### src/rtl/inst_fetch_resp_pkg.sv
// Shared types and constants for the instruction fetch responder.
package inst_fetch_resp_pkg;

  typedef enum logic {
    IF_IDLE = 1'b0,
    IF_BUSY = 1'b1
  } if_state_e;

  localparam logic RSTENABLE  = 1'b1;
  localparam logic CHIPENABLE = 1'b1;

  // Width of a counter that must reach n-1.
  function automatic int cnt_width(input int n);
    return (n > 2) ? $clog2(n) : 1;
  endfunction

endpackage

### src/rtl/if_line_buf.sv
// One-entry fetch buffer: tag/data/valid with combinational hit compare.
module if_line_buf
  import inst_fetch_resp_pkg::*;
#(
  parameter int ADDR_W = 32,
  parameter int DATA_W = 32
) (
  input  logic              clk,
  input  logic              rst,
  input  logic              wr_en_i,
  input  logic [ADDR_W-1:0] wr_tag_i,
  input  logic [DATA_W-1:0] wr_data_i,
  input  logic [ADDR_W-1:0] lookup_i,
  output logic              hit_o,
  output logic [DATA_W-1:0] data_o
);

  logic              valid_q;
  logic [ADDR_W-1:0] tag_q;
  logic [DATA_W-1:0] data_q;

  always_ff @(posedge clk) begin
    if (rst == RSTENABLE) begin
      valid_q <= 1'b0;
      tag_q   <= '0;
    end else if (wr_en_i) begin
      valid_q <= 1'b1;
      tag_q   <= wr_tag_i;
    end
  end

  // Data is only observable through a valid hit, so it needs no reset.
  always_ff @(posedge clk) begin
    if (wr_en_i) data_q <= wr_data_i;
  end

  assign hit_o  = valid_q & (tag_q == lookup_i);
  assign data_o = data_q;

endmodule

### src/rtl/inst_fetch_resp.sv
// Fetch responder: serves pc from a one-entry buffer, misses go over a req/ack bus.
// Optional bus timeout abort is enabled by defining IF_TIMEOUT_EN.
module inst_fetch_resp
  import inst_fetch_resp_pkg::*;
#(
  parameter int ADDR_W  = 32,
  parameter int DATA_W  = 32,
  parameter int TMO_CYC = 255
) (
  input  logic              clk,
  input  logic              rst,
  input  logic [ADDR_W-1:0] pc,
  input  logic              ce,
  output logic [DATA_W-1:0] inst,
  output logic              stallreq,
  output logic              fetch_err,
  output logic              mem_req,
  output logic [ADDR_W-1:0] mem_addr,
  input  logic              mem_ack,
  input  logic [DATA_W-1:0] mem_rdata
);

  if (TMO_CYC < 1) begin : g_tmo_chk
    $error("TMO_CYC must be at least 1");
  end

  if_state_e         state_q, state_d;
  logic              mem_req_q, mem_req_d;
  logic [ADDR_W-1:0] mem_addr_q, mem_addr_d;
  logic              fetch_err_q, fetch_err_d;
  logic              buf_we;
  logic [ADDR_W-1:0] buf_tag_d;
  logic [DATA_W-1:0] buf_data_d;
  logic              hit;
  logic [DATA_W-1:0] buf_data;
  logic              miss;

`ifdef IF_TIMEOUT_EN
  localparam int CNT_W = cnt_width(TMO_CYC);
  logic [CNT_W-1:0] cnt_q, cnt_d;
`endif

  if_line_buf #(
    .ADDR_W(ADDR_W),
    .DATA_W(DATA_W)
  ) u_buf (
    .clk      (clk),
    .rst      (rst),
    .wr_en_i  (buf_we),
    .wr_tag_i (buf_tag_d),
    .wr_data_i(buf_data_d),
    .lookup_i (pc),
    .hit_o    (hit),
    .data_o   (buf_data)
  );

  assign miss     = (ce == CHIPENABLE) & ~hit;
  assign stallreq = miss;
  assign inst     = ((ce == CHIPENABLE) && hit) ? buf_data : '0;

  always_comb begin
    state_d     = state_q;
    mem_req_d   = mem_req_q;
    mem_addr_d  = mem_addr_q;
    fetch_err_d = 1'b0;
    buf_we      = 1'b0;
    buf_tag_d   = '0;
    buf_data_d  = '0;
`ifdef IF_TIMEOUT_EN
    cnt_d       = cnt_q;
`endif
    unique case (state_q)
      IF_IDLE: begin
        if (miss) begin
          if (pc[1:0] == 2'b00) begin
            state_d    = IF_BUSY;
            mem_req_d  = 1'b1;
            mem_addr_d = {pc[ADDR_W-1:2], 2'b00};
`ifdef IF_TIMEOUT_EN
            cnt_d      = '0;
`endif
          end else begin
            // Misaligned pc: park a NOP under that tag so the pipeline can move on.
            buf_we      = 1'b1;
            buf_tag_d   = pc;
            fetch_err_d = 1'b1;
          end
        end
      end
      IF_BUSY: begin
        if (mem_ack) begin
          buf_we     = 1'b1;
          buf_tag_d  = mem_addr_q;
          buf_data_d = mem_rdata;
          mem_req_d  = 1'b0;
          state_d    = IF_IDLE;
        end
`ifdef IF_TIMEOUT_EN
        else if (cnt_q == CNT_W'(TMO_CYC - 1)) begin
          buf_we      = 1'b1;
          buf_tag_d   = mem_addr_q;
          fetch_err_d = 1'b1;
          mem_req_d   = 1'b0;
          state_d     = IF_IDLE;
        end else begin
          cnt_d = cnt_q + 1'b1;
        end
`endif
      end
      default: state_d = IF_IDLE;
    endcase
  end

  always_ff @(posedge clk) begin
    if (rst == RSTENABLE) begin
      state_q     <= IF_IDLE;
      mem_req_q   <= 1'b0;
      mem_addr_q  <= '0;
      fetch_err_q <= 1'b0;
`ifdef IF_TIMEOUT_EN
      cnt_q       <= '0;
`endif
    end else begin
      state_q     <= state_d;
      mem_req_q   <= mem_req_d;
      mem_addr_q  <= mem_addr_d;
      fetch_err_q <= fetch_err_d;
`ifdef IF_TIMEOUT_EN
      cnt_q       <= cnt_d;
`endif
    end
  end

  assign mem_req   = mem_req_q;
  assign mem_addr  = mem_addr_q;
  assign fetch_err = fetch_err_q;

endmodule

### config.mk
export PLATFORM = ihp-sg13g2
export DESIGN_NAME = inst_fetch_resp
export DESIGN_NICKNAME = d
export VERILOG_FILES = /design/src/rtl/inst_fetch_resp_pkg.sv /design/src/rtl/if_line_buf.sv /design/src/rtl/inst_fetch_resp.sv
export SDC_FILE = /design/constraint.sdc
export NUM_CORES = 1
export LEC_CHECK = 0
export ABC_AREA = 1
export BUFFER_PORTS_ARGS = -buffer_cell sg13g2_buf_4
export CAP_MARGIN = 20
export CELL_PAD_IN_SITES_DETAIL_PLACEMENT = 1
export CELL_PAD_IN_SITES_GLOBAL_PLACEMENT = 1
export CORE_MARGIN = 30
export CORE_UTILIZATION = 32
export DETAILED_ROUTE_END_ITERATION = 10
export GPL_ROUTABILITY_DRIVEN = 0
export GPL_TIMING_DRIVEN = 0
export PLACE_DENSITY_LB_ADDON = 0.25
export SETUP_SLACK_MARGIN = 0.15
export SLEW_MARGIN = 20
export SYNTH_ARGS = -nofsm -noshare
export SYNTH_HDL_FRONTEND = slang
export SYNTH_SLANG_ARGS = --single-unit
### constraint.sdc
create_clock -name clk -period 2.52 [get_ports clk]
set_input_delay 0.126 -clock clk [delete_from_list [all_inputs] [get_ports clk]]
set_output_delay 0.126 -clock clk [all_outputs]
set_load 0.05 [all_outputs]
### Word level (Yosys, flattened, before mapping)

Cells that the tools add are included.

| word-level totals | value |
|---|---|
| bits in registers | 98 |
| input port bits | 68 |
| output and inout bits | 67 |

| cells by class | value |
|---|---|
| equal/unequal tests | 4 |
| multiplexer cells | 17 |
| bitwise operators | 4 |
| reductions and logical operators | 6 |

Operators by type and width:

| kind | number |
|---|---|
| $mux 32 | 4 |
| $pmux 32 s2 | 1 |
| $eq 32x32->1 | 1 |
| $mux 1 | 9 |
| $ne 2x2->1 const B | 3 |
| $pmux 1 s2 | 3 |
| $reduce_and 3->1 | 2 |
| $and 1x1->1 | 2 |
| $logic_not 2->1 | 1 |
| $not 1->1 | 2 |
| $reduce_and 2->1 | 1 |
| $reduce_or 2->1 | 1 |
| $logic_and 1x1->1 | 1 |

### Logic depth before layout (Yosys ltp)

| depth | value |
|---|---|
| word-level depth | 6 |
| gate-level depth with buffers | 15 |
| depth with buffers taken out | 13 |

### Cells and area by module

A second synthesis with hierarchy kept.

| second synthesis, totals | value |
|---|---|
| cells, all modules | 671 |
| area total of the unflattened synthesis | 9924.8 um^2 |

Modules (own cells, without submodules):

| module | times used | cells an instance | area each (um^2) | sequential area each (um^2) |
|---|---|---|---|---|
| if_line_buf | 1 | 317 | 5675.4 | 3184.3 |
| inst_fetch_resp | 1 | 354 | 4249.3 | 1616.6 |

### Least setup slack after synthesis

Ideal clock, no wire load.

| timing | value |
|---|---|
| path type | flip-flop to output port |
| start point | register u_buf.tag_q[8] |
| end point | output inst[10] |
| arrival | 1.279 ns |
| data required time | 2.394 ns |
| setup slack | 1.115 ns |
| cell stages (with the launch flop) | 12 |
| buffers on the path | 2 |
| cell sequence | dfrbpq_1 -> nor2_1 -> nor2_2 -> nand2_1 -> nor2_2 -> nand2_2 -> nor2_2 -> nand3_1 -> nand2b_1 -> buf_1 -> buf_1 -> nor2b_1 |

| on the way | value |
|---|---|
| word-level cells in the longest chain between the ends | 4 |

Ends and longest elaborated chain:

| what | line | RTL |
|---|---|---|
| start, declared | if_line_buf.sv:19 | `logic [ADDR_W-1:0] tag_q;` |
| start signal, assigned | if_line_buf.sv:28 | `tag_q <= wr_tag_i;` |
| $eq 32x32->1 | if_line_buf.sv:37 | `assign hit_o = valid_q & (tag_q == lookup_i);` |
| $and 1x1->1 | if_line_buf.sv:37 |  |
| $logic_and 1x1->1 | inst_fetch_resp.sv:59 | `assign inst = ((ce == CHIPENABLE) && hit) ? buf_data : '0;` |
| $mux 32 | inst_fetch_resp.sv:59 |  |
| end, declared | inst_fetch_resp.sv:14 | `output logic [DATA_W-1:0] inst,` |

Every way passes these cells.

### Final worst setup path

| timing | value |
|---|---|
| start point | input pc[4] |
| end point | output inst[24] |

| on the way | value |
|---|---|
| word-level cells in the longest chain between the ends | 4 |

Ends and longest elaborated chain:

| what | line | RTL |
|---|---|---|
| start, declared | inst_fetch_resp.sv:12 | `input logic [ADDR_W-1:0] pc,` |
| $eq 32x32->1 | if_line_buf.sv:37 |  |
| $and 1x1->1 | if_line_buf.sv:37 |  |
| $logic_and 1x1->1 | inst_fetch_resp.sv:59 |  |
| $mux 32 | inst_fetch_resp.sv:59 |  |

Every way passes these cells.

==> results.yml <==
routing:
  drt-vias-per-instance: 5.004
  drt-pass1-iter-count: 4
  wl_um: 27160
  vias: 5049
  drc: 0
  highest_layer: "Metal4"
  wl_per_cell_um: 26.92
  drt_iter0_drc: 175
  wl_metal2_um: 14570
  wl_metal3_um: 12330
  ant_nets: 0
  wl_metal4_um: 262
run_status:
  violations: "max-fanout violations"
  status: "finished, violations left"
critical_path:
  r2r_start: "u_buf.tag_q[1]"
  required_ns: 2.39
  cp-end-kind: "output port"
  cp_cell_sequence: "dlygate4sd3_1 -> buf_4 -> xnor2_1 -> nand2_1 -> nor2_1 -> nand2_1 -> nor2_2 -> nand3_1 -> nand2b_1 -> buf_1 -> buf_1 -> buf_1 -> nor2b_1 -> buf_4"
  startpoint_type: "input port"
  r2r_end: "mem_addr[11]"
  timing.critical_path.mode_cell: "buf_1"
  crit_slowest_cell: "dlygate4sd3_1"
  r2r_setup_slack_ns: 0.50
  critPathMaxFanout: 8
  cp_slowest_stage_delay_ns: 0.35
  critical_path_class: "in2out"
  cp.arrival_ns: 1.96
  reg2reg_depth: 15
sta:
  timing.final.hold_violations: 0
  fin_crit_ns: 2.090
  drv_fanout: 1
  worst_pin_slew_ns: 0.2645
  slew_headroom: 0.8945
  finalSetupViolCount: 0
  fin_skew_ns: 0.003854
  period_share: 0.8295
  timing.fmax_ghz: 0.4784
  setup-tns-final_ns: 0
  rsz0062_at_grt: "false"
  slew_violations: 0
hold_path:
  hold_class: "in2reg"
  hold_end: "mem_addr[19]"
  min_from: "pc[19]"
  holdPathStages: 3
floorplanning:
  die_y_um: 232.8
  nWellTaps: 0
  io_pins: 135
  initial_core_util: 0.3262
  dieArea_sq_mm: 0.05422
  num_rows: 45
  core-area_sq_mm: 0.02931
  die_w_um: 232.8
logic_synthesis:
  syn_inst: 661
  synth_top_area_cell: "dfrbpq_1"
  synth_cell_types: 26
  yosysWarnings: 1
  syn_area_sq_mm: 0.009560
  postSynthAreaPerCell_sq_um: 14.46
  synth.area.top_cells: "dfrbpq_1 (50%), nor2_1 (6.6%), nor2b_1 (6.1%)"
  ys_seq_area_frac: 0.5022
  synth_top_area_frac: 0.5022
  ys_ff_latch: 98
power_and_ir_drop:
  power_leakage_nw: 949.0
  powerDensity_mw_per_mm2: 294.6
  peakVddDrop_uv: 6159
  total_power_mw: 4.151
global_route:
  grt_pass1_wl_um: 40850
  grt_pass1_vias: 5664
  track_usage: 0.06768
  antenna_found_initial: 0
  grt_start_max_net_pins: 17
  gr-total-overflow: 0
final_layout:
  antennaDiodeCount: 0
  final_nets: 1065
  layout-drive-gt1-share: 0.2161
  num-fill-cells: 2079
  final_common_cell: "buf_4"
  final_cell_mix: "buf_4 (132), dfrbpq_1 (98), tiehi (98)"
  area_growth_pct: 47.39
clocking:
  clock_path_buffers: 2
  cts-root-buf: "buf_8"
  clk_latency_ns: 0.30
  path_clk_slew_ns: 0.03
  cts_buffers: 17
  htree_num_levels: 4
  cts_sinks: 98
  postCtsResizedCells: 0
  postCtsSetupRepairBufs: 0
  tritoncts: "built"
run:
  drv_cap: 0
placed_design:
  place.port_buffers: 131
  dpl.hpwl_um: 21770
## synth_stat cells, drive strengths merged
cell type   n
nor2b      64
nand2b      3
nor3       61
tiehi       1
buf        43
a22oi       2
inv        77
dfrbpq     98
nand4       1
xor2        6
a21oi      36
nor2       96
nand3      40
nand2      87
xnor2       8
and2        1
o21ai      36
tielo       1
## kinds of logic after synthesis
group / after synthesis / synth area share
compound gates: 74 / 0.07059
xor+xnor: 14 / 0.02126
buf+inv: 120 / 0.08844
flops: 98 / 0.5022
other cells: 2 / 0.001518
simple gates: 353 / 0.3160
## critical path, delay by kind of cell
family	cells	cell delay, ns
xor gates and xnor gates	1	0.11
buffers and inverters	6	1.02
and+or+nand+nor	7	0.70
## final cells by class
type                            instances  area [sq um]  area share
Buffer                                 43         386.5     0.02743
Timing Repair Buffer                  219          2994      0.2125
Inverter                               77         459.0     0.03258
Sequential cell                        98          4801      0.3407
Clock buffer                           17         749.3     0.05318
Clock inverter                         14         76.20    0.005408
Tie cell                              100         725.8     0.05151
Multi-Input combinational cell        441          3899      0.2767
## report_power, final
group          internal, mW  switching (mW)
clock network         0.968           0.505
registers              2.20          0.0333
logic                 0.206           0.236
## per-stage QoR
step	setup slack, ns	hold slack [ns]	utilization	instance area, sq um	instances
final	0.4296	0.01535	0.4807	14090	1009
after CTS	0.3678	0.00005879	0.4774	13990	1003
after detailed placement	0.6034	0.2802	0.4247	12450	928
after global placement	0.8452	0.2745	0.4153	12170	890
after global routing	0.2269	0.002545	0.4807	14090	1009
after floorplan	1.115	0.2358	-	10270	759
## per-layer routing
layer,up-vias,track usage
Metal2,2257,0.1660
Metal5,-,0
Metal1,2748,-
Metal4,0,0
Metal3,44,0.1105
## what timing repair did
action,4_1_cts,5_1_grt
setup endpoints to repair,0,0
hold endpoints to repair,44,6
hold buffers,44,6
## state kept, by name (all words and copies together), names as in the netlist
register,flops
state_q,1
fetch_err,1
u_buf.tag_q,32
u_buf.data_o,32
mem_req,1
u_buf.valid_q,1
mem_addr,30
## worst max-delay path by stage
stage | slack, ns | startpoint | depth (start not counted) | to
2_1_floorplan | 1.12 | u_buf.tag_q[8] | 11 | inst[10]
3_3_place_gp | 0.85 | pc[30] | 12 | inst[21]
3_5_place_dp | 0.60 | pc[30] | 15 | u_buf.data_o[17]
4_1_cts | 0.37 | pc[30] | 14 | inst[30]
5_1_grt | 0.23 | pc[30] | 14 | inst[30]
6_report | 0.43 | pc[4] | 14 | inst[24]
(Power assumes the default switching activity.)
